This design was run with modified .lib files in place of the original ASAP7 PDK's. Gate delays, capacitances and power were changed (see the excerpt below), so these are not the results of the original ASAP7. The PDK's .lef, .gds and wire RC files are unchanged.

**config.mk**
```make
export PLATFORM = asap7
export DESIGN_NAME = systolic_seq_ctrl_flat
export DESIGN_NICKNAME = d
export VERILOG_FILES = /design/src/rtl/systolic_seq_ctrl_if.sv /design/src/rtl/systolic_seq_ctrl.sv /design/src/flat_wrapper.sv
export SDC_FILE = /design/constraint.sdc
export NUM_CORES = 1
export LEC_CHECK = 0
export ABC_CLOCK_PERIOD_IN_PS = 500
export BUFFER_PORTS_ARGS = -buffer_cell BUFx2_ASAP7_75t_R
export CAP_MARGIN = 10
export CORE_MARGIN = 1
export CORE_UTILIZATION = 37
export CORNER = TC
export CTS_CLUSTER_DIAMETER = 20
export DETAILED_ROUTE_END_ITERATION = 8
export GPL_ROUTABILITY_DRIVEN = 0
export GPL_TIMING_DRIVEN = 1
export MAX_ROUTING_LAYER = M5
export PLACE_DENSITY_LB_ADDON = 0.12
export SYNTH_ARGS = -nofsm -noshare
export SYNTH_HDL_FRONTEND = slang
export SYNTH_SLANG_ARGS = --single-unit
export TC_NLDM_LIB_FILES = /design/modified/asap7sc7p5t_AO_RVT_TT_nldm_211120.lib /design/modified/asap7sc7p5t_INVBUF_RVT_TT_nldm_220122.lib /design/modified/asap7sc7p5t_OA_RVT_TT_nldm_211120.lib /design/modified/asap7sc7p5t_SIMPLE_RVT_TT_nldm_211120.lib /design/modified/asap7sc7p5t_SEQ_RVT_TT_nldm_220123.lib
```
**constraint.sdc**
```tcl
# times in ps, capacitances in fF
create_clock -name clk -period 500 [get_ports clk]
set_input_delay 75 -clock clk [delete_from_list [all_inputs] [get_ports clk]]
set_output_delay 75 -clock clk [all_outputs]
set_load 2 [all_outputs]
```
**src/rtl/systolic_seq_ctrl_if.sv**
```systemverilog
// Command/strobe bundle between the layer controller, the systolic sequencer and
// the PE grid with its operand buffers.
// master: the side that issues start/cfg_k/stall and consumes the strobes.
// slave : the sequencer itself.
interface systolic_seq_ctrl_if #(
    parameter int ROWS = 4,
    parameter int COLS = 4,
    parameter int K_W  = 16
);
    logic            start;
    logic [K_W-1:0]  cfg_k;
    logic            stall;
    logic            busy;
    logic            done;
    logic            array_enable;
    logic            feed_rd_en;
    logic [K_W-1:0]  feed_addr;
    logic [ROWS-1:0] row_data_valid;
    logic [COLS-1:0] col_weight_valid;
    logic            result_capture;
    logic [31:0]     perf_busy_cycles;
    logic [31:0]     perf_stall_cycles;

    modport master (
        output start, cfg_k, stall,
        input  busy, done, array_enable, feed_rd_en, feed_addr,
               row_data_valid, col_weight_valid, result_capture,
               perf_busy_cycles, perf_stall_cycles
    );

    modport slave (
        input  start, cfg_k, stall,
        output busy, done, array_enable, feed_rd_en, feed_addr,
               row_data_valid, col_weight_valid, result_capture,
               perf_busy_cycles, perf_stall_cycles
    );
endinterface

```
**src/rtl/systolic_seq_ctrl.sv**
```systemverilog
// Pass sequencer for a ROWS x COLS systolic MAC grid.
// One start runs one pass: K operand reads, skewed row/column valid strobes,
// a drain long enough for the last operand to cross the grid, then a single
// done/result_capture pulse. Everything past IDLE freezes while stall is high.
// Optional perf counters are built only when SYSTOLIC_SEQ_PERF_EN is defined;
// otherwise perf_busy_cycles/perf_stall_cycles are tied to zero.
module systolic_seq_ctrl #(
    parameter int ROWS    = 4,
    parameter int COLS    = 4,
    parameter int HOP_LAT = 2,
    parameter int RD_LAT  = 1,
    parameter int K_W     = 16
) (
    input logic               clk,
    input logic               rst,
    systolic_seq_ctrl_if.slave bus
);
    localparam int MAX_DIM   = (ROWS > COLS) ? ROWS : COLS;
    // Deepest tap is base_v (RD_LAT) plus the far-edge hop skew.
    localparam int DEPTH     = RD_LAT + HOP_LAT * (MAX_DIM - 1);
    // Last operand leaves the corner PE after crossing ROWS+COLS-1 hops.
    localparam int DRAIN_CYC = 1 + HOP_LAT * (ROWS + COLS - 1);
    localparam int DRAIN_W   = $clog2(DRAIN_CYC + 1);

    typedef enum logic [1:0] {
        S_IDLE,
        S_FEED,
        S_DRAIN,
        S_DONE
    } state_e;

    state_e             state_q, state_d;
    logic [K_W-1:0]     step_q, step_d;
    logic [K_W-1:0]     k_q, k_d;
    logic [DRAIN_W-1:0] drain_q, drain_d;
    // dly_q[i] = feed_rd_en delayed i+1 advancing cycles
    logic [DEPTH-1:0]   dly_q, dly_d;

    logic               adv;
    logic               busy;
    logic               done;
    logic               feed_rd_en;
    logic [K_W-1:0]     feed_addr;
    logic [ROWS-1:0]    row_v;
    logic [COLS-1:0]    col_v;

    // Next-state, counters, delay line and pass strobes
    always_comb begin
        // NOTE: every always_comb output gets a default first so no path can leave it unassigned and infer a latch.
        state_d    = state_q;
        step_d     = step_q;
        k_d        = k_q;
        drain_d    = drain_q;
        dly_d      = dly_q;
        adv        = (state_q != S_IDLE) && !bus.stall;
        busy       = (state_q != S_IDLE);
        done       = 1'b0;
        feed_rd_en = 1'b0;
        feed_addr  = '0;

        unique case (state_q)
            S_IDLE: begin
                if (bus.start) begin
                    if (bus.cfg_k != '0) begin
                        k_d     = bus.cfg_k;
                        step_d  = '0;
                        dly_d   = '0;   // no valid leaks in from the previous pass
                        state_d = S_FEED;
                    end else begin
                        state_d = S_DONE;
                    end
                end
            end
            S_FEED: begin
                feed_rd_en = adv;
                feed_addr  = step_q;
                if (adv) begin
                    step_d = step_q + K_W'(1);
                    if (step_q == k_q - K_W'(1)) begin
                        drain_d = '0;
                        state_d = S_DRAIN;
                    end
                end
            end
            S_DRAIN: begin
                if (adv) begin
                    if (drain_q == DRAIN_W'(DRAIN_CYC - 1)) begin
                        state_d = S_DONE;
                    end else begin
                        drain_d = drain_q + DRAIN_W'(1);
                    end
                end
            end
            S_DONE: begin
                // Single-cycle completion; stall cannot extend it.
                done    = 1'b1;
                state_d = S_IDLE;
            end
            default: state_d = S_IDLE;
        endcase

        if (adv) begin
            dly_d[0] = feed_rd_en;
            for (int i = 1; i < DEPTH; i++) begin
                dly_d[i] = dly_q[i - 1];
            end
        end
    end

    // State, counters and skew delay line
    always_ff @(posedge clk) begin
        // NOTE: the skew line is a handful of flops, not a RAM, so clearing it on reset is cheap and keeps valids clean after an abort.
        if (rst) begin
            state_q <= S_IDLE;
            step_q  <= '0;
            k_q     <= '0;
            drain_q <= '0;
            dly_q   <= '0;
        end else begin
            // NOTE: non-blocking updates so every flop samples the pre-edge values computed above.
            state_q <= state_d;
            step_q  <= step_d;
            k_q     <= k_d;
            drain_q <= drain_d;
            dly_q   <= dly_d;
        end
    end

    // Tap the delay line: each hop along the row/column adds HOP_LAT cycles
    always_comb begin
        row_v = '0;
        col_v = '0;
        for (int r = 0; r < ROWS; r++) begin
            row_v[r] = dly_q[RD_LAT - 1 + r * HOP_LAT];
        end
        for (int c = 0; c < COLS; c++) begin
            col_v[c] = dly_q[RD_LAT - 1 + c * HOP_LAT];
        end
    end

    assign bus.busy             = busy;
    assign bus.done             = done;
    assign bus.result_capture   = done;
    assign bus.array_enable     = busy ? !bus.stall : 1'b1;
    assign bus.feed_rd_en       = feed_rd_en;
    assign bus.feed_addr        = feed_addr;
    assign bus.row_data_valid   = row_v;
    assign bus.col_weight_valid = col_v;

`ifdef SYSTOLIC_SEQ_PERF_EN
    logic [31:0] perf_busy_q, perf_busy_d;
    logic [31:0] perf_stall_q, perf_stall_d;

    // Saturating busy/stall cycle counters, restarted by each accepted start
    always_comb begin
        perf_busy_d  = perf_busy_q;
        perf_stall_d = perf_stall_q;
        if ((state_q == S_IDLE) && bus.start) begin
            perf_busy_d  = '0;
            perf_stall_d = '0;
        end else if (busy) begin
            if (perf_busy_q != '1) begin
                perf_busy_d = perf_busy_q + 32'd1;
            end
            if (bus.stall && (perf_stall_q != '1)) begin
                perf_stall_d = perf_stall_q + 32'd1;
            end
        end
    end

    // Perf counter registers
    always_ff @(posedge clk) begin
        if (rst) begin
            perf_busy_q  <= '0;
            perf_stall_q <= '0;
        end else begin
            perf_busy_q  <= perf_busy_d;
            perf_stall_q <= perf_stall_d;
        end
    end

    assign bus.perf_busy_cycles  = perf_busy_q;
    assign bus.perf_stall_cycles = perf_stall_q;
`else
    assign bus.perf_busy_cycles  = '0;
    assign bus.perf_stall_cycles = '0;
`endif

endmodule
```
**src/flat_wrapper.sv**
```systemverilog
// flat-port wrapper written by rule: the top's interface ports become plain ports
module systolic_seq_ctrl_flat 
#(
    parameter int ROWS    = 4,
    parameter int COLS    = 4,
    parameter int HOP_LAT = 2,
    parameter int RD_LAT  = 1,
    parameter int K_W     = 16
)
  (clk, rst, bus_start, bus_cfg_k, bus_stall, bus_busy, bus_done, bus_array_enable, bus_feed_rd_en, bus_feed_addr, bus_row_data_valid, bus_col_weight_valid, bus_result_capture, bus_perf_busy_cycles, bus_perf_stall_cycles);
  systolic_seq_ctrl_if #(.ROWS(ROWS), .COLS(COLS), .K_W(K_W)) bus_i ();
  input logic clk;
  input logic rst;
  input wire logic [$bits(bus_i.start)-1:0] bus_start;
  input wire logic [$bits(bus_i.cfg_k)-1:0] bus_cfg_k;
  input wire logic [$bits(bus_i.stall)-1:0] bus_stall;
  output wire logic [$bits(bus_i.busy)-1:0] bus_busy;
  output wire logic [$bits(bus_i.done)-1:0] bus_done;
  output wire logic [$bits(bus_i.array_enable)-1:0] bus_array_enable;
  output wire logic [$bits(bus_i.feed_rd_en)-1:0] bus_feed_rd_en;
  output wire logic [$bits(bus_i.feed_addr)-1:0] bus_feed_addr;
  output wire logic [$bits(bus_i.row_data_valid)-1:0] bus_row_data_valid;
  output wire logic [$bits(bus_i.col_weight_valid)-1:0] bus_col_weight_valid;
  output wire logic [$bits(bus_i.result_capture)-1:0] bus_result_capture;
  output wire logic [$bits(bus_i.perf_busy_cycles)-1:0] bus_perf_busy_cycles;
  output wire logic [$bits(bus_i.perf_stall_cycles)-1:0] bus_perf_stall_cycles;
  assign bus_i.start = bus_start;
  assign bus_i.cfg_k = bus_cfg_k;
  assign bus_i.stall = bus_stall;
  assign bus_busy = bus_i.busy;
  assign bus_done = bus_i.done;
  assign bus_array_enable = bus_i.array_enable;
  assign bus_feed_rd_en = bus_i.feed_rd_en;
  assign bus_feed_addr = bus_i.feed_addr;
  assign bus_row_data_valid = bus_i.row_data_valid;
  assign bus_col_weight_valid = bus_i.col_weight_valid;
  assign bus_result_capture = bus_i.result_capture;
  assign bus_perf_busy_cycles = bus_i.perf_busy_cycles;
  assign bus_perf_stall_cycles = bus_i.perf_stall_cycles;
  systolic_seq_ctrl #(.ROWS(ROWS), .COLS(COLS), .HOP_LAT(HOP_LAT), .RD_LAT(RD_LAT), .K_W(K_W)) u_core (.clk(clk), .rst(rst), .bus(bus_i));
endmodule
```
**asap7_excerpts/config.mk**
```make
# Excerpt of asap7/config.mk
# A value set with ?= is a default, which the design's own settings replace.
export DONT_USE_CELLS          = *x1p*_ASAP7* *xp*_ASAP7*
export DONT_USE_CELLS          += SDF* ICG*
export MIN_ROUTING_LAYER       ?= M2
export MIN_CLK_ROUTING_LAYER   ?= M4
export MAX_ROUTING_LAYER       ?= M7
```
**asap7_excerpts/tech.lef**
```lef
# Excerpt of asap7/lef/asap7_tech_1x_201209.lef
LAYER M1
  TYPE ROUTING ;
  DIRECTION VERTICAL ;
  PITCH 0.036 ;
  WIDTH 0.018 ;
END M1
LAYER M2
  TYPE ROUTING ;
  DIRECTION HORIZONTAL ;
  WIDTH 0.018 ;
  PITCH 0.045 0.036 ;
END M2
LAYER M3
  TYPE ROUTING ;
  DIRECTION VERTICAL ;
  PITCH 0.036 ;
  WIDTH 0.018 ;
END M3
LAYER M4
  TYPE ROUTING ;
  DIRECTION HORIZONTAL ;
  PITCH 0.048 ;
  WIDTH 0.024 ;
END M4
LAYER M5
  TYPE ROUTING ;
  DIRECTION VERTICAL ;
  PITCH 0.048 ;
  WIDTH 0.024 ;
END M5
LAYER M6
  TYPE ROUTING ;
  DIRECTION HORIZONTAL ;
  PITCH 0.064 ;
  WIDTH 0.032 ;
END M6
LAYER M7
  TYPE ROUTING ;
  DIRECTION VERTICAL ;
  PITCH 0.064 ;
  WIDTH 0.032 ;
  TYPE ROUTING ;
  DIRECTION VERTICAL ;
END M7
# Excerpt of asap7/lef/asap7sc7p5t_28_R_1x_220121a.lef
SITE asap7sc7p5t
  CLASS CORE ;
  SIZE 0.054 BY 0.270 ;
END asap7sc7p5t
```
**asap7_excerpts/setRC.tcl**
```tcl
# Excerpt of asap7/setRC.tcl
# kohm/um and fF/um, for estimates until the routed wires are extracted.
set_layer_rc -layer M2 -resistance 4.62311E-02 -capacitance 1.84542E-01
set_layer_rc -layer M3 -resistance 3.63251E-02 -capacitance 1.53955E-01
set_layer_rc -layer M4 -resistance 2.03083E-02 -capacitance 1.89434E-01
set_layer_rc -layer M5 -resistance 1.93005E-02 -capacitance 1.71593E-01
set_layer_rc -layer M6 -resistance 1.18619E-02 -capacitance 1.76146E-01
set_layer_rc -layer M7 -resistance 1.25311E-02 -capacitance 1.47030E-01
set_wire_rc -signal -resistance 3.23151E-02 -capacitance 1.73323E-01
set_wire_rc -clock -resistance 5.13971E-02 -capacitance 1.44549E-01
```
**asap7_excerpts/modified/cells.lib**
```liberty
/* modified .lib: these are not the original PDK's values */
/* Excerpt of the modified library that the flow read. It holds, for a selection of cell families,
   the type with the most instances after synthesis (run 1). Some cells of the worst setup path
   after layout (run 1) are included. Delay tables are given for some arcs of that path, cut to the
   rows and columns near its slews and loads. Further tables are examples, with their first few
   index points only. Units and nominal conditions, the same in each file, are given once. Other
   cells, attributes and tables are omitted. */
/* /design/modified/asap7sc7p5t_AO_RVT_TT_nldm_211120.lib (modified) */
library (asap7sc7p5t_AO_RVT_TT_nldm_211120) {
  delay_model : table_lookup;
  capacitive_load_unit (1,ff);
  leakage_power_unit : "1pW";
  time_unit : "1ps";
  voltage_unit : "1V";
  input_threshold_pct_fall : 50;
  input_threshold_pct_rise : 50;
  nom_voltage : 0.7;
  output_threshold_pct_fall : 50;
  output_threshold_pct_rise : 50;
  slew_lower_threshold_pct_fall : 10;
  slew_lower_threshold_pct_rise : 10;
  slew_upper_threshold_pct_fall : 90;
  slew_upper_threshold_pct_rise : 90;
  lu_table_template (delay_template_7x7_x1) {
    variable_1 : input_net_transition;
    variable_2 : total_output_net_capacitance;
  }
  cell (AO21x1_ASAP7_75t_R) {
    area : 0.08748;
    leakage_power () {
      value : 258.439;
    }
    pin (Y) {
      direction : output;
      function : "(A1 * A2) + (B)";
      max_capacitance : 46.08;
      timing () {
        related_pin : "A1";
        timing_sense : positive_unate;
        timing_type : combinational;
        cell_rise (delay_template_7x7_x1) {
          index_1 ("5, 10, 20");
          index_2 ("0.72, 1.44, 2.88");
          values ( \
            "14.3042, 17.1118, 22.2134", \
            "15.2547, 18.0609, 23.1578", \
            "17.0006, 19.8098, 24.9171" \
          );
        }
      }
    }
    pin (A1) {
      direction : input;
      capacitance : 0.478181;
    }
    pin (A2) {
      direction : input;
      capacitance : 0.490217;
    }
    pin (B) {
      direction : input;
      capacitance : 0.490834;
    }
  }
}
/* /design/modified/asap7sc7p5t_INVBUF_RVT_TT_nldm_220122.lib (modified) */
library (asap7sc7p5t_INVBUF_RVT_TT_nldm_211120) {
  lu_table_template (delay_template_7x7_x1) {
    variable_1 : input_net_transition;
    variable_2 : total_output_net_capacitance;
  }
  power_lut_template (power_template_7x7_x1) {
    variable_1 : input_transition_time;
    variable_2 : total_output_net_capacitance;
  }
  cell (BUFx2_ASAP7_75t_R) {
    area : 0.0729;
    leakage_power () {
      value : 255.117;
    }
    pin (Y) {
      direction : output;
      function : "A";
      max_capacitance : 92.16;
      timing () {
        related_pin : "A";
        timing_sense : positive_unate;
        timing_type : combinational;
        cell_fall (delay_template_7x7_x1) {
          index_1 ("20, 40");
          index_2 ("1.44, 2.88, 5.76");
          values ( \
            "22.4042, 25.21, 30.0946", \
            "28.455, 31.4163, 36.3834" \
          );
        }
      }
      internal_power () {
        related_pin : "A";
        rise_power (power_template_7x7_x1) {
          index_1 ("5, 10, 20");
          index_2 ("1.44, 2.88");
          values ( \
            "0.248524, 0.260409", \
            "0.243312, 0.25421", \
            "0.232462, 0.239419" \
          );
        }
      }
    }
    pin (A) {
      direction : input;
      capacitance : 0.646478;
    }
  }
  cell (INVx1_ASAP7_75t_R) {
    area : 0.04374;
    leakage_power () {
      value : 113.061;
    }
    pin (Y) {
      direction : output;
      function : "!A";
      max_capacitance : 46.08;
      timing () {
        related_pin : "A";
        timing_sense : negative_unate;
        timing_type : combinational;
        cell_fall (delay_template_7x7_x1) {
          index_1 ("40, 80");
          index_2 ("5.76, 11.52, 23.04");
          values ( \
            "41.7083, 63.8494, 107.968", \
            "56.0996, 80.9631, 125.138" \
          );
        }
      }
    }
    pin (A) {
      direction : input;
      capacitance : 0.533138;
    }
  }
}
/* /design/modified/asap7sc7p5t_OA_RVT_TT_nldm_211120.lib (modified) */
library (asap7sc7p5t_OA_RVT_TT_nldm_211120) {
  lu_table_template (delay_template_7x7_x1) {
    variable_1 : input_net_transition;
    variable_2 : total_output_net_capacitance;
  }
  cell (OA211x2_ASAP7_75t_R) {
    area : 0.11664;
    leakage_power () {
      value : 456.324;
    }
    pin (Y) {
      direction : output;
      function : "(A1 * B * C) + (A2 * B * C)";
      max_capacitance : 92.16;
      timing () {
        related_pin : "A1";
        timing_sense : positive_unate;
        timing_type : combinational;
        cell_rise (delay_template_7x7_x1) {
          index_1 ("5, 10");
          index_2 ("1.44, 2.88, 5.76");
          values ( \
            "27.6122, 32.0065, 39.3433", \
            "29.0911, 33.4909, 40.819" \
          );
        }
      }
    }
    pin (A1) {
      direction : input;
      capacitance : 0.434402;
    }
    pin (A2) {
      direction : input;
      capacitance : 0.460048;
    }
    pin (B) {
      direction : input;
      capacitance : 0.350493;
    }
    pin (C) {
      direction : input;
      capacitance : 0.359964;
    }
  }
}
/* /design/modified/asap7sc7p5t_SIMPLE_RVT_TT_nldm_211120.lib (modified) */
library (asap7sc7p5t_SIMPLE_RVT_TT_nldm_211120) {
  lu_table_template (delay_template_7x7_x1) {
    variable_1 : input_net_transition;
    variable_2 : total_output_net_capacitance;
  }
  power_lut_template (power_template_7x7_x1) {
    variable_1 : input_transition_time;
    variable_2 : total_output_net_capacitance;
  }
  cell (AND3x1_ASAP7_75t_R) {
    area : 0.08748;
    leakage_power () {
      value : 179.353;
    }
    pin (Y) {
      direction : output;
      function : "(A * B * C)";
      max_capacitance : 46.08;
      timing () {
        related_pin : "A";
        timing_sense : positive_unate;
        timing_type : combinational;
        cell_rise (delay_template_7x7_x1) {
          index_1 ("5, 10, 20");
          index_2 ("0.72, 1.44");
          values ( \
            "28.0361, 32.8776", \
            "29.6947, 34.5967", \
            "33.3633, 38.1244" \
          );
        }
      }
    }
    pin (A) {
      direction : input;
      capacitance : 0.713604;
    }
    pin (B) {
      direction : input;
      capacitance : 0.669148;
    }
    pin (C) {
      direction : input;
      capacitance : 0.668271;
    }
  }
  cell (NAND2x1_ASAP7_75t_R) {
    area : 0.08748;
    leakage_power () {
      value : 135.029;
    }
    pin (Y) {
      direction : output;
      function : "(!A) + (!B)";
      max_capacitance : 46.08;
      timing () {
        related_pin : "B";
        timing_sense : negative_unate;
        timing_type : combinational;
        cell_rise (delay_template_7x7_x1) {
          index_1 ("40, 80, 160");
          index_2 ("11.52, 23.04");
          values ( \
            "62.6637, 106.964", \
            "77.0072, 120.891", \
            "105.002, 150.628" \
          );
        }
      }
      internal_power () {
        related_pin : "B";
        rise_power (power_template_7x7_x1) {
          index_1 ("5, 10, 20");
          index_2 ("0.72, 1.44, 2.88");
          values ( \
            "0.337377, 0.350798, 0.361668", \
            "0.324105, 0.334619, 0.346782", \
            "0.310975, 0.318975, 0.331094" \
          );
        }
      }
    }
    pin (A) {
      direction : input;
      capacitance : 1.00008;
    }
    pin (B) {
      direction : input;
      capacitance : 1.00023;
    }
  }
  cell (NOR2x1_ASAP7_75t_R) {
    area : 0.08748;
    leakage_power () {
      value : 155.099;
    }
    pin (Y) {
      direction : output;
      function : "(!A * !B)";
      max_capacitance : 46.08;
      timing () {
        related_pin : "B";
        timing_sense : negative_unate;
        timing_type : combinational;
        cell_fall (delay_template_7x7_x1) {
          index_1 ("80, 160, 320");
          index_2 ("0.72, 1.44");
          values ( \
            "17.1601, 22.0664", \
            "22.9289, 29.6237", \
            "30.9108, 40.0217" \
          );
        }
      }
    }
    pin (A) {
      direction : input;
      capacitance : 1.02139;
    }
    pin (B) {
      direction : input;
      capacitance : 1.03752;
    }
  }
  cell (OR3x1_ASAP7_75t_R) {
    area : 0.08748;
    leakage_power () {
      value : 138.301;
    }
    pin (Y) {
      direction : output;
      function : "(A) + (B) + (C)";
      max_capacitance : 46.08;
      timing () {
        related_pin : "A";
        timing_sense : positive_unate;
        timing_type : combinational;
        cell_rise (delay_template_7x7_x1) {
          index_1 ("5, 10");
          index_2 ("0.72, 1.44");
          values ( \
            "11.0429, 13.5829", \
            "12.4337, 14.969" \
          );
        }
      }
    }
    pin (A) {
      direction : input;
      capacitance : 0.561934;
    }
    pin (B) {
      direction : input;
      capacitance : 0.525409;
    }
    pin (C) {
      direction : input;
      capacitance : 0.525681;
    }
  }
  cell (TIELOx1_ASAP7_75t_R) {
    area : 0.04374;
    leakage_power () {
      value : 2.28471;
    }
    pin (L) {
      direction : output;
      function : "0";
    }
  }
  cell (XNOR2x2_ASAP7_75t_R) {
    area : 0.16038;
    leakage_power () {
      value : 487.266;
    }
    pin (Y) {
      direction : output;
      function : "(A * B) + (!A * !B)";
      max_capacitance : 92.16;
      timing () {
        related_pin : "A";
        timing_sense : positive_unate;
        timing_type : combinational;
        when : "B";
        cell_rise (delay_template_7x7_x1) {
          index_1 ("5, 10, 20");
          index_2 ("1.44, 2.88, 5.76");
          values ( \
            "26.1426, 30.5545, 38.1312", \
            "27.521, 31.9323, 39.5105", \
            "30.2048, 34.6016, 42.1516" \
          );
        }
      }
    }
    pin (A) {
      direction : input;
      capacitance : 1.25472;
    }
    pin (B) {
      direction : input;
      capacitance : 1.21305;
    }
  }
}
/* /design/modified/asap7sc7p5t_SEQ_RVT_TT_nldm_220123.lib (modified) */
library (asap7sc7p5t_SEQ_RVT_TT_nldm_220123) {
  lu_table_template (delay_template_7x7) {
    variable_1 : input_net_transition;
    variable_2 : total_output_net_capacitance;
  }
  power_lut_template (passive_power_template_7x1) {
    variable_1 : input_transition_time;
  }
  cell (DFFHQNx1_ASAP7_75t_R) {
    area : 0.2916;
    leakage_power () {
      value : 346.903;
    }
    pin (QN) {
      direction : output;
      function : "IQN";
      max_capacitance : 46.08;
      timing () {
        related_pin : "CLK";
        timing_sense : non_unate;
        timing_type : rising_edge;
        cell_rise (delay_template_7x7) {
          index_1 ("20, 40");
          index_2 ("5.76, 11.52");
          values ( \
            "60.8349, 79.2698", \
            "65.0504, 83.4959" \
          );
        }
      }
    }
    pin (CLK) {
      direction : input;
      capacitance : 0.588673;
      internal_power () {
        when : "(!D * !QN)";
        fall_power (passive_power_template_7x1) {
          index_1 ("5, 10, 20");
          values ( \
            "0.820587, 0.815679, 0.807244" \
          );
        }
      }
    }
    pin (D) {
      direction : input;
      capacitance : 0.692939;
    }
    ff (IQN,IQNN) {
      clocked_on : "CLK";
      next_state : "!D";
    }
  }
}
```
(results with the modified .lib)
======== The excerpt's cells in the synthesized netlist (run 1) ========
instances and area
  library cell      number  total area (µm²)
  BUFx2             101     7.363
  DFFHQNx1          45      13.122
  NAND2x1           31      2.712
  AND3x1            24      2.100
  OA211x2           21      2.449
  NOR2x1            21      1.837
  INVx1             21      0.919
  OR3x1             20      1.750
  XNOR2x2           15      2.406
  AO21x1            13      1.137
  TIELOx1           1       0.044
  other types (19)  86      10.046
  total             399     45.883

======== Worst setup path after layout (run 1), arc by arc ========
Loads are pin plus wire capacitance. Wire resistance can move a delay away from a plain table lookup.
launch
  kind .................................... reg2out
  launch clock arrival .................... 56.8 ps
arc by arc
  library cell  timing arc  edge in and out  wire delay to the input (ps)  input transition (ps)  load capacitance (fF)  arc delay (ps)  output arrival (ps)
  DFFHQNx1      CLK -> QN   rise -> rise     0.0                           28.5                   6.08                   63.0            119.8
  INVx1         A -> Y      rise -> fall     1.3                           51.2                   6.70                   49.3            170.5
  NAND2x1       B -> Y      fall -> rise     0.3                           65.9                   16.48                  87.7            258.5
  NOR2x1        B -> Y      rise -> fall     7.3                           160.0                  0.81                   23.8            289.6
  BUFx2         A -> Y      fall -> fall     0.1                           27.0                   2.16                   25.8            315.5
at the end point
  arrival time ............................ 315.7 ps
  data required time ...................... 425.0 ps
  setup slack ............................. 109.3 ps

(results with the modified .lib)
==> summary by stage, run 1 <==
Routing
The number of optimization iterations in the first detailed-route pass is 4. The post-detailed-route via-to-cell ratio is a little over 6. For this run, design rule violations remaining after detail routing come to 0.

The final layout contains routed wiring with a total length of 920 µm. The final antenna-violating net count is 0. The number of DRC markers after the initial detailed-route iteration is 41. The number of vias in the routed layout is 3077. Wire segments on M3 add up to 391 µm in the final route. The detail-routed net length per standard cell is roughly 1.9 µm. The routed wire length on M4 is 55 µm. After detailed routing, the wire length on M2 is 433 µm.

Job
Across the run, the number of max-cap violations was 0.

Floorplanning
The count of pins on the block boundary is 113. The floorplan step defined a die boundary enclosing 173 µm². The number of placement rows is 40. The floorplan step defined a core boundary enclosing 120 µm². The chip width is between 10 and 15 µm. The die height is 13.1 µm. The starting utilization of the core area is approximately two fifths.

Hold path
The startpoint of the worst hold path is rst. The min-delay analysis places its worst path in the category in2reg. Along the worst hold path, the cell count comes to 2. The path with the worst hold slack has its endpoint at u_core.step_q[12].

Setup path
The largest fanout on the critical path is 16. The worst reg2reg path depth is 7. The data required time of the worst path is 425 ps. The startpoint identified for the worst register-to-register timing path is u_core.k_q[1]. The endpoint of the worst-slack reg-to-reg timing path is u_core.drain_q[1]. The sort of element at the end of the critical path is an output port.

By startpoint and endpoint, the worst setup path is classified as reg2out. The kind of launch point of the worst setup path is a flop. The data arrival at the endpoint of the critical path is 316 ps. The critical path goes through INVx1 -> NAND2x1 -> NOR2x1 -> BUFx2. The largest single stage delay on the critical path is roughly 88 ps.

The cell family contributing the most delay on the critical path is simple AND/OR/NAND/NOR gates. The worst register-to-register path has a setup slack of 137 ps. The slowest stage of the critical path belongs to the cell NAND2x1_ASAP7_75t_R. The worst path buffer plus inverter count is 2.

Cells and area
For this run, the number of standard cells in the final layout without fillers is 497. The final cell area excluding filler cells is 47.8 µm². Compared with the post-synthesis result, the final layout area differs by 4.23%. The ratio of cells with drive above 1 in the final layout is 34.3%. 0 antenna diodes ended up in the layout. The filler cells instantiated in the layout total 660. The layout net count is ~440.

Global routing
The global router's overall resource usage is 8.39%. The number of global-route vias before repair is 2922. The first-pass GRT wire length is 1460 µm. The total congestion overflow after global routing is 0. The pin count of the biggest net entering global routing is 36.

Logic synthesis
The area share of the largest cell type after synthesis is about 29%. In the synthesized netlist the async set-or-reset flop fraction comes to 0%. The largest area contributor in the synthesized netlist is DFFHQNx1_ASAP7_75t_R.

After synthesis the netlist holds a flip-flop and latch count of 45. The cell count after synthesis came out at ~400. By area the synthesized netlist is led by DFFHQNx1_ASAP7_75t_R, BUFx2_ASAP7_75t_R, NAND2x1_ASAP7_75t_R, OA211x2_ASAP7_75t_R, XNOR2x2_ASAP7_75t_R. The share of the Yosys chip area taken by registers is 28.6%.

After synthesis, the netlist uses 30 different library cells. Ranked by instance count, the synthesized netlist is headed by BUFx2_ASAP7_75t_R, DFFHQNx1_ASAP7_75t_R, NAND2x1_ASAP7_75t_R, AND3x1_ASAP7_75t_R. For this run, the number of Yosys warnings is 1. BUFx2_ASAP7_75t_R is the most common cell in the netlist. The average instance in the mapped netlist occupies roughly 0.11 µm². Among all flip-flop cells after synthesis, the most frequent one is DFFHQNx1_ASAP7_75t_R. The mapped cell area is about 46 µm².

Power and ir drop
The leakage power summed over all cells is roughly 74 nW. The worst-case IR drop observed on VDD is 0.00298 V. The relative contribution of sequential cells to total power is a little over two fifths. The share of total power dissipated in the clock network is roughly 18%. The power share of the combinational group is 38.2%. The internal power is between 0.3 and 0.4 mW.

The power per unit of standard cell area is 9180 nW/µm². Net switching is about 30% of the power. The net load switching power is between 0.1 and 0.15 mW.

Place
Counting tap cells, the placed design contains a total of 489 instances. The standard cell area after detailed placement is 47.0 µm². Once detailed placement completed, the half-perimeter wirelength came to 733 µm.

The count of buffers inserted at the top-level ports is 48. The worst slack at placement is 140 ps.

Clock tree
The clock net in this run drives a total of 45 sinks. The master cell of the clock root buffer is BUFx4_ASAP7_75t_R. Counting the buffers created by CTS gives 5.

TritonCTS built the clock tree. The number of setup buffers added after CTS is 0. The clock slew seen by the registers of the worst setup and hold paths is 28 ps. The number of gates resized after CTS was 0. In this run the number of H-tree levels came out at 2.

The number of hold buffers added after CTS is 0. Counting along the longest clock path gives a buffer depth of 2. Clock latency on the worst-skew pair, taken at its later pin, is about 57 ps.

STA
Setup repair after global routing left no endpoint under its margin. The final period utilization is 78.1%. The number of max-slew violations in the final report is 0. The setup-violating endpoint count in the final report is 0.

Measured against its own limit, the worst slew margin works out to 50.0%. The upper clock frequency limit is around 2600 MHz. The total count of hold-check failures in the final report came to 0. For the final database, setup skew stands at 3.53 ps. At the pin with the least slew margin, the transition time is 160 ps. The final setup TNS is 0 ps.

In the post-route analysis, the smallest setup slack over all paths is 109 ps. Counting I/O delays and the setup requirement, the final critical path takes slightly below 400 ps.

Status
The run finished with clean final reports.
## logic make-up after synthesis
logic type / synth area share [%]
AND/OR/NAND/NOR: 28.8
buffers and inverters: 18.8
AO/OA/AOI/OAI: 14.9
flip-flops: 28.6
XOR/XNOR: 8.74
other: 0.0953
## worst reg2reg max path, stage delays in order (launching register included)
cell,delay [ps]
DFFHQNx1_ASAP7_75t_R,63
AND4x2_ASAP7_75t_R,83
AND4x2_ASAP7_75t_R,67
NOR3x1_ASAP7_75t_R,16
AO221x1_ASAP7_75t_R,26
OR5x1_ASAP7_75t_R,40
OA21x2_ASAP7_75t_R,32
OA221x2_ASAP7_75t_R,35
## worst max-delay path by stage
| stage | startpoint | endpoint | slack (ps) | cells after the start |
|---|---|---|---|---|
| after floorplan | u_core.k_q[1] | u_core.state_q[0] | 153 | 9 |
| after global placement | u_core.k_q[1] | u_core.drain_q[1] | 144 | 7 |
| after detailed placement | u_core.state_q[1] | u_core.step_q[8] | 140 | 8 |
| after CTS | u_core.state_q[0] | bus_feed_addr[4] | 108 | 4 |
| after global routing | u_core.state_q[0] | bus_feed_addr[4] | 88 | 4 |
| final | u_core.state_q[0] | bus_feed_addr[4] | 109 | 4 |
## through the flow
step	util (%)	hold slack, ps	power [mW]
floorplan	-	58.0	0.374
global placement	39.3	59.7	0.365
detailed placement	39.3	59.4	0.365
CTS	40.0	42.5	0.440
global route	40.0	42.6	0.452
finish	40.0	42.7	0.439
## cells in the final DEF (no fill, tap or decap), types with 3 or more instances in the layout
cell,n
OR5x1_ASAP7_75t_R,3
AND4x1_ASAP7_75t_R,6
OR3x1_ASAP7_75t_R,20
NOR2x1_ASAP7_75t_R,21
NAND2x1_ASAP7_75t_R,31
AND3x1_ASAP7_75t_R,24
AND4x2_ASAP7_75t_R,5
XNOR2x2_ASAP7_75t_R,15
AND2x2_ASAP7_75t_R,12
BUFx2_ASAP7_75t_R,48
OR2x2_ASAP7_75t_R,4
AOI21x1_ASAP7_75t_R,5
OA211x2_ASAP7_75t_R,21
XOR2x2_ASAP7_75t_R,10
OA21x2_ASAP7_75t_R,15
DFFHQNx1_ASAP7_75t_R,45
OR4x1_ASAP7_75t_R,11
BUFx4_ASAP7_75t_R,5
AO21x1_ASAP7_75t_R,13
INVx1_ASAP7_75t_R,21
TIELOx1_ASAP7_75t_R,64
## sequential cells by signal, summed over array words and instances, names as in the netlist
register and flops:
u_core.k_q 16, u_core.step_q 16, u_core.dly_q 7, u_core.drain_q 4, u_core.state_q 2
## layout make-up
| type | instances | area, µm² | area share [%] |
|---|---|---|---|
| clock buffers | 7 | 0.744 | 1.55 |
| clock inverters | 1 | 0.0875 | 0.183 |
| inverters | 22 | 0.977 | 2.04 |
| multi-input cells | 228 | 24.1 | 50.4 |
| flip-flops and latches | 45 | 13.1 | 27.4 |
| well taps | 80 | 2.33 | 4.88 |
| tie cells | 64 | 2.80 | 5.85 |
| repair buffers | 50 | 3.67 | 7.68 |
## power by group through the flow
stage / sequential, mW / combinational, mW / clock, mW
2_1_floorplan: 0.195 / 0.179 / 0
4_1_cts: 0.191 / 0.168 / 0.0814
3_3_place_gp: 0.198 / 0.167 / 0
3_5_place_dp: 0.198 / 0.167 / 0
6_report: 0.191 / 0.168 / 0.0801
5_1_grt: 0.193 / 0.175 / 0.0843
## routing by layer
layer	up-vias	part of all wire, %	GRT usage [%]
M5	0	4.2	2.00
M6	0	0	-
M3	205	43	11.3
M4	64	6.0	2.06
M1	1234	-	-
M2	1574	47	16.3
M7	-	0	-
Power figures use the tool's default switching activity.
==> run 2: changes to the inputs <==
ABC_CLOCK_PERIOD_IN_PS = 340   (was 500)
clock period = 340 ps   (was 500 ps; I/O delays follow)
(results with the modified .lib)
==> run 2 against run 1 <==
  * Final cell count rose by 5.0%
  * Sequential power up 42%
  * Global-route usage up 0.26 points
  * Combinational power grew 68%
  * Wire length is 3.6% higher
  * Highest routed layer unchanged
==> summary by stage, run 2 (synthesis gave the netlist of run 1 again) <==
Job
The number of violations of the max-capacitance limit is 0 (unchanged).

Hold path
The class of the tightest hold or removal check is in2reg (unchanged). The startpoint of the worst hold path is rst (unchanged).

Global routing
The global router's overall resource usage came to 8.65% (was 8.39%). The first-pass GRT wire length is 1500 µm (was 1460 µm). The number of global-route vias before repair is 3041 (was 2922).

The pin count of the biggest net entering global routing is 36 (unchanged). The total congestion overflow after global routing is 0 (unchanged).

STA
The worst path in the final design needs a cycle of ~320 ps, including I/O delays and setup. The upper clock frequency limit is 3110 MHz. The post-route worst hold slack came to 20.5 ps (was 42.7 ps).

The setup-violating endpoint count in the final report is 0 (unchanged). The total count of hold-check failures in the final report is 0 (unchanged). The worst slew margin relative to its limit was 75.7% (was 50.0%). Unrepaired setup endpoints after global routing: false (unchanged). The final critical path takes up 94.6% of the cycle. The final setup TNS is 0 ps (unchanged). The number of max-slew violations in the final report came to 0 (unchanged). The slew of the pin with the lowest slew margin is 77.7 ps (was 160 ps). The clock tree skew after final layout is 4.15 ps (was 3.53 ps).

Routing
The detail-routed net length per standard cell came to 1.83 µm (was 1.85 µm). The final antenna-violating net count was 0 (unchanged). The number of optimization iterations in the first detailed-route pass was 2 (was 4). The wire length after detailed routing is 953 µm (was 920 µm).

The remaining design rule violation count is 0 (unchanged). The number of DRC markers after the initial detailed-route iteration is 46 (was 41). The number of vias in the routed layout was 3207 (was 3077). The post-detailed-route via-to-cell ratio is 6.14 (was 6.19).

Clock tree
The TritonCTS clock tree is built (unchanged). The clock sink count was 45 (unchanged). The total CTS buffers came to 5 (unchanged). The clock slew seen by the registers of the worst setup and hold paths is 26 ps (was 28 ps).

The master cell of the clock root buffer is BUFx4_ASAP7_75t_R (unchanged). The quantity of gates resized following cts was 0 (unchanged). The number of buffers on the longest clock path is 2 (unchanged). The setup fix buffers added after clock tree synthesis is 0 (unchanged).

The later-pin clock latency in the skew report is 57 ps (about the same). The number of hold buffers added after CTS is 0 (unchanged). The H-tree level count is 2 (unchanged).

Setup path
The highest cell delay on the worst timing path is 59 ps (was 88 ps). The data arrival at the endpoint of the critical path came to 375 ps (was 316 ps). The kind of launch point of the worst setup path is a flop (unchanged).

The largest fanout on the critical path is 7 (was 16). The critical path's top delay family is simple AND/OR/NAND/NOR gates (unchanged). The critical register-to-register path startpoint was u_core.k_q[1] (unchanged). Cell chain of the critical path: AND4x2 -> BUFx3 -> AND2x2 -> XNOR2x2 -> OR5x1 -> OA21x2 -> OA221x2 (was INVx1 -> NAND2x1 -> NOR2x1 -> BUFx2). The library cell contributing the largest single delay on the critical path is AND4x2_ASAP7_75t_R (was NAND2x1_ASAP7_75t_R). The start-to-end type of the worst setup path is reg2reg (was reg2out). The launching instance or port of the critical path is u_core.k_q[1] (was u_core.state_q[0]). The worst path buffer plus inverter count is 1 (was 2). The sort of element at the end of the critical path is a flop (was output port).

The data required time of the worst path is 394 ps (was 425 ps).

Status
Run status: finished clean (unchanged).

Power and ir drop
The power per unit of standard cell area is 13200 nW/µm² (was 9180 nW/µm²). The leakage power summed over all cells is 81.2 nW (was 73.6 nW). The worst IR drop on VDD is 0.00374 V (was 0.00298 V).

Cells and area
Most frequent cells in the layout: TIELOx1_ASAP7_75t_R, BUFx2_ASAP7_75t_R, DFFHQNx1_ASAP7_75t_R (unchanged). Top flop regs: u_core.k_q (16), u_core.step_q (16), u_core.dly_q (7) (unchanged). The ratio of cells with drive above 1 in the final layout is 37.8% (was 34.3%). The most common library cell in the layout ignoring fill and taps is TIELOx1_ASAP7_75t_R (unchanged). The synthesis-to-finish area growth is 8.96% (was 4.23%). The layout net count is 462 (was 436). The count of antenna diodes in the layout is 0 (unchanged).

Place
The count of buffers inserted at the top-level ports is 48 (unchanged). The half-perimeter wire length after placement is 780 µm (was 733 µm).

Floorplanning
The count of pins on the block boundary is 113 (unchanged). The core outline area was 120 µm² (unchanged). The chip width is 13.1 µm (unchanged). The starting utilization of the core area was 38.4% (unchanged). The die footprint came to 173 µm² (unchanged). The number of placement rows came to 40 (unchanged). The die height is 13.1 µm (unchanged).
-- run 2: cell type report --
cell class / count / area [µm²]
clock buffers: 6 / 0.627
clock inverters: 1 / 0.0437
fillers: 656 / 69.6
inverters: 22 / 0.977
multi-input cells: 228 / 24.1
flip-flops and latches: 45 / 13.1
well taps: 80 / 2.33
tie cells: 64 / 2.80
repair buffers: 76 / 6.01
-- run 2: power by group --
part | internal (mW) | switching, mW | leakage [nW]
combinational | 0.162 | 0.121 | 64.7
sequential | 0.257 | 0.0150 | 15.1
clock | 0.0470 | 0.0573 | 1.43
total | 0.466 | 0.193 | 81.2
-- run 2: stage by stage --
stage | utilization (%) | cells | instance area (µm²) | power (mW) | setup slack (ps)
CTS | 41.8 | 522 | 50.0 | 0.662 | 18.8
global route | 41.8 | 522 | 50.0 | 0.679 | 5.06
finish | 41.8 | 522 | 50.0 | 0.659 | 18.3
floorplan | - | 462 | 48.6 | 0.550 | -0.00303
detailed placement | 41.3 | 515 | 49.3 | 0.565 | 20.5
global placement | 41.3 | 515 | 49.3 | 0.564 | 23.2
-- run 2: final timing paths --
path | end | slack (ps) | cells past startpoint
setup / recovery | u_core.drain_q[1] | 18 | 7
hold / removal | u_core.step_q[12] | 20 | 2
setup reg to reg | u_core.drain_q[1] | 18 | 7
hold reg to reg | u_core.dly_q[3] | 58 | 2
-- run 2: routing by layer --
metal	routed length (µm)	GRT usage, %	vias to the layer above	share of wire (%)
M1	-	-	1285	-
M3	432	12.3	176	45
M7	0	-	-	0
M5	37	1.96	0	3.9
M4	52	1.85	66	5.5
M6	0	-	0	0
M2	431	16.4	1680	45
==> run 3: changes to the inputs <==
ABC_AREA = 1   (was unset)
(results with the modified .lib)
==> run 3 against run 2 <==
  * Clock-buffer cell count down 1
  * Sequential cell count unchanged
  * Fmax down 1.3%
  * Register-to-register slack about the same
  * Critical path type is now reg2out
  * Critical endpoint is now bus_feed_addr[14]
  * Final area up 11%
==> summary by stage, run 3 <==
Status
Run status: finished clean (unchanged).

Logic synthesis
The async set-reset flop share out of synthesis is 0% (unchanged). The prevailing post-synth register cell is DFFHQNx1_ASAP7_75t_R (unchanged). The average footprint of a synthesized cell is 0.109 µm² (was 0.115 µm²).

The most frequently used cell type in the post-synthesis netlist was BUFx2_ASAP7_75t_R (unchanged). The mapped cell area is 52.9 µm² (was 45.9 µm²). The sequential area share after synthesis is 24.8% (was 28.6%). The number of warnings reported in the yosys synthesis log was 1 (unchanged). The area share of the largest cell type after synthesis is 24.8% (was 28.6%). The largest area contributor in the synthesized netlist was DFFHQNx1_ASAP7_75t_R (unchanged).

The number of distinct standard cells referenced by the synthesized netlist is 31 (was 30). Most frequent cells after synthesis: BUFx2_ASAP7_75t_R, NOR2x1_ASAP7_75t_R, INVx1_ASAP7_75t_R, DFFHQNx1_ASAP7_75t_R, NAND2x1_ASAP7_75t_R (was BUFx2_ASAP7_75t_R, DFFHQNx1_ASAP7_75t_R, NAND2x1_ASAP7_75t_R, AND3x1_ASAP7_75t_R). The number of synthesized register bits is 45 (unchanged). The post-synthesis instance total is 484 (was 399). Largest cells by area after synthesis: DFFHQNx1_ASAP7_75t_R, BUFx2_ASAP7_75t_R, NOR2x1_ASAP7_75t_R, AOI21x1_ASAP7_75t_R, NAND2x1_ASAP7_75t_R (was DFFHQNx1_ASAP7_75t_R, BUFx2_ASAP7_75t_R, NAND2x1_ASAP7_75t_R, OA211x2_ASAP7_75t_R, XNOR2x2_ASAP7_75t_R).

Hold path
The endpoint of the worst hold path was u_core.state_q[1] (was u_core.step_q[12]). The hold-critical path depth is 3 (was 2). The class of the tightest hold or removal check is in2reg (unchanged).

The startpoint of the worst hold path was rst (unchanged).

Global routing
The number of global-route vias before repair is 3586 (was 3041). The total congestion overflow after global routing was 0 (unchanged). The first-pass GRT wire length came to 1650 µm (was 1500 µm). The global router's overall resource usage came to 8.54% (was 8.65%). The pin count of the biggest net entering global routing is 19 (was 36).

STA
The number of max-slew violations in the final report is 0 (unchanged). The setup-violating endpoint count in the final report came to 0 (unchanged). The worst slew margin relative to its limit is 61.3% (was 75.7%). Unrepaired setup endpoints after global routing: false (unchanged). The total count of hold-check failures in the final report came to 0 (unchanged). The final setup TNS came to 0 ps (unchanged). The post-route worst hold slack is 38.5 ps (was 20.5 ps). The clock tree skew after final layout is 3.78 ps (was 4.15 ps). The upper clock frequency limit is 3070 MHz (was 3110 MHz). The clock period minus final worst setup slack came to 326 ps (was 322 ps). The final period utilization is 95.8% (was 94.6%). The slew of the pin with the lowest slew margin is 124 ps (was 77.7 ps).

Floorplanning
The count of pins on the block boundary is 113 (unchanged). The starting utilization of the core area is 38.3% (was 38.4%). The die height is 14.0 µm (was 13.1 µm). The chip width is 14.0 µm (was 13.1 µm). The number of placement rows was 43 (was 40). The die footprint is 195 µm² (was 173 µm²). The core outline area came to 138 µm² (was 120 µm²).

Cells and area
Most frequent cells in the layout: NOR2x1_ASAP7_75t_R, TIELOx1_ASAP7_75t_R, INVx1_ASAP7_75t_R (was TIELOx1_ASAP7_75t_R, BUFx2_ASAP7_75t_R, DFFHQNx1_ASAP7_75t_R). The layout net count is 529 (was 462). Top flop regs: u_core.k_q (16), u_core.step_q (16), u_core.dly_q (7) (unchanged). The count of antenna diodes in the layout was 0 (unchanged). The total of fill cells in the finished design was 764 (was 656). The most common library cell in the layout ignoring fill and taps was NOR2x1_ASAP7_75t_R (was TIELOx1_ASAP7_75t_R). The ratio of cells with drive above 1 in the final layout is 22.7% (was 37.8%). The non-filler instance count after layout is 596 (was 522). The synthesis-to-finish area growth is 5.16% (was 8.96%).

Power and ir drop
The internal power is 0.526 mW (was 0.466 mW). The relative contribution of sequential cells to total power is 35.0% (was 41.2%). The share of total power in the clock network is 12.0% (was 15.8%). The overall power consumption is 0.895 mW (was 0.659 mW). The leakage power summed over all cells is 80.0 nW (was 81.2 nW). The power share of the combinational group is 53.0% (was 42.9%). The switching part of the total is 41.3% (was 29.3%). The net load switching power is 0.369 mW (was 0.193 mW). The power per unit of standard cell area is 16100 nW/µm² (was 13200 nW/µm²). The worst IR drop on VDD is 0.00373 V (was 0.00374 V).

Clock tree
The TritonCTS clock tree is built (unchanged). The quantity of gates resized following cts was 0 (unchanged). The clock sink count is 45 (unchanged). The clock slew seen by the registers of the worst setup and hold paths was 29 ps (was 26 ps).

The H-tree level count was 2 (unchanged). The number of buffers on the longest clock path is 2 (unchanged). The number of hold buffers added after CTS is 0 (unchanged). The later-pin clock latency in the skew report is 58 ps (was 57 ps). The setup fix buffers added after clock tree synthesis is 0 (unchanged). The master cell of the clock root buffer is BUFx4_ASAP7_75t_R (unchanged).

The total CTS buffers is 5 (unchanged).

Routing
The detail-routed net length per standard cell is 1.72 µm (was 1.83 µm). The wire length after detailed routing was 1030 µm (was 953 µm). The final antenna-violating net count is 0 (unchanged). The number of vias in the routed layout came to 3513 (was 3207). The number of DRC markers after the initial detailed-route iteration was 40 (was 46).

The number of optimization iterations in the first detailed-route pass came to 3 (was 2). The post-detailed-route via-to-cell ratio is 5.89 (was 6.14). The remaining design rule violation count is 0 (unchanged).

Setup path
The start-to-end type of the worst setup path is reg2out (was reg2reg). The data arrival at the endpoint of the critical path was 275 ps (was 375 ps). The worst reg2reg path depth is 13 (was 7). The critical register-to-register path startpoint is u_core.k_q[1] (unchanged). The endpoint of the worst-slack reg-to-reg timing path is u_core.drain_q[3] (was u_core.drain_q[1]). The sort of element at the end of the critical path is an output port (was flop).

The data required time of the worst path came to 289 ps (was 394 ps). The slack of the worst reg-to-reg path is 18 ps (about the same). The kind of launch point of the worst setup path was a flop (unchanged). The largest fanout on the critical path is 17 (was 7).

Place
The count of placed standard cells including taps came to 588 (was 515). The half-perimeter wire length after placement came to 834 µm (was 780 µm). The count of buffers inserted at the top-level ports came to 48 (unchanged).

Job
The number of violations of the max-capacitance limit is 0 (unchanged).
## run 3: changes by cell type after synthesis, moves of 8 or more
cell                 delta
AND2x2_ASAP7_75t_R      -9
AND3x1_ASAP7_75t_R     -19
AOI21x1_ASAP7_75t_R    +25
AOI22x1_ASAP7_75t_R     +8
INVx1_ASAP7_75t_R      +38
NOR2x1_ASAP7_75t_R     +58
NOR3x1_ASAP7_75t_R      +8
OA21x2_ASAP7_75t_R      -9
OAI21x1_ASAP7_75t_R     +8
XNOR2x2_ASAP7_75t_R    -14
XOR2x2_ASAP7_75t_R      -8
## run 3: power groups by stage
stage	Clock, mW	Sequential, mW	Combinational [mW]
4_1_cts	0.109	0.314	0.478
3_5_place_dp	0	0.324	0.478
6_report	0.107	0.313	0.475
3_3_place_gp	0	0.324	0.476
2_1_floorplan	0	0.323	0.465
5_1_grt	0.113	0.316	0.500
## run 3: logic make-up (layout without fill, tap and decap cells)
group / Yosys count / count (layout) / share of synthesized area (%)
flops: 45 / 45 / 24.8
other cells: 1 / 64 / 0.0828
buf+inv: 166 / 129 / 19.7
simple gates: 171 / 171 / 31.4
xor+xnor: 3 / 3 / 0.910
compound gates: 98 / 98 / 23.0
## run 3: metal layers
layer	vias to the layer above	wire [µm]	GRT usage [%]
M7	-	0	-
M6	0	0	-
M1	1454	-	-
M2	1825	407	13.5
M5	0	43	1.98
M4	73	59	1.92
M3	161	515	14.2
## run 3: stage by stage
stage	cell area, µm²	worst slack, ps	util (%)
2_1_floorplan	55.6	52.4	-
3_3_place_gp	54.9	20.0	39.8
3_5_place_dp	54.9	19.7	39.8
4_1_cts	55.6	14.8	40.3
5_1_grt	55.6	3.35	40.3
6_report	55.6	14.2	40.3
## run 3: worst max-delay path by stage
stage | startpoint | endpoint | slack [ps] | cells past startpoint
after CTS | u_core.state_q[1] | bus_feed_addr[14] | 15 | 6
after detailed placement | u_core.k_q[1] | u_core.drain_q[0] | 20 | 13
after global placement | u_core.k_q[1] | u_core.drain_q[1] | 20 | 13
final | u_core.state_q[1] | bus_feed_addr[14] | 14 | 6
after global routing | u_core.k_q[1] | u_core.drain_q[1] | 3 | 13
after floorplan | u_core.k_q[6] | u_core.drain_q[0] | 52 | 13
## run 3: final cells by class
cell class / instances / area, µm² / share of cell area [%]
timing repair buffer: 56 / 4.20 / 7.56
tie: 64 / 2.80 / 5.04
multi-input combinational: 272 / 29.3 / 52.6
sequential: 45 / 13.1 / 23.6
tap: 86 / 2.51 / 4.51
inverter: 65 / 2.96 / 5.33
clock buffer: 5 / 0.510 / 0.918
clock inverter: 3 / 0.219 / 0.393
## run 3: worst max-delay path, cell delays in order (launching register included)
cell and delay (ps):
DFFHQNx1_ASAP7_75t_R 59, INVx2_ASAP7_75t_R 25, NOR2x1_ASAP7_75t_R 16, INVx2_ASAP7_75t_R 19, BUFx3_ASAP7_75t_R 43, NOR2x1_ASAP7_75t_R 24
BUFx2_ASAP7_75t_R 26
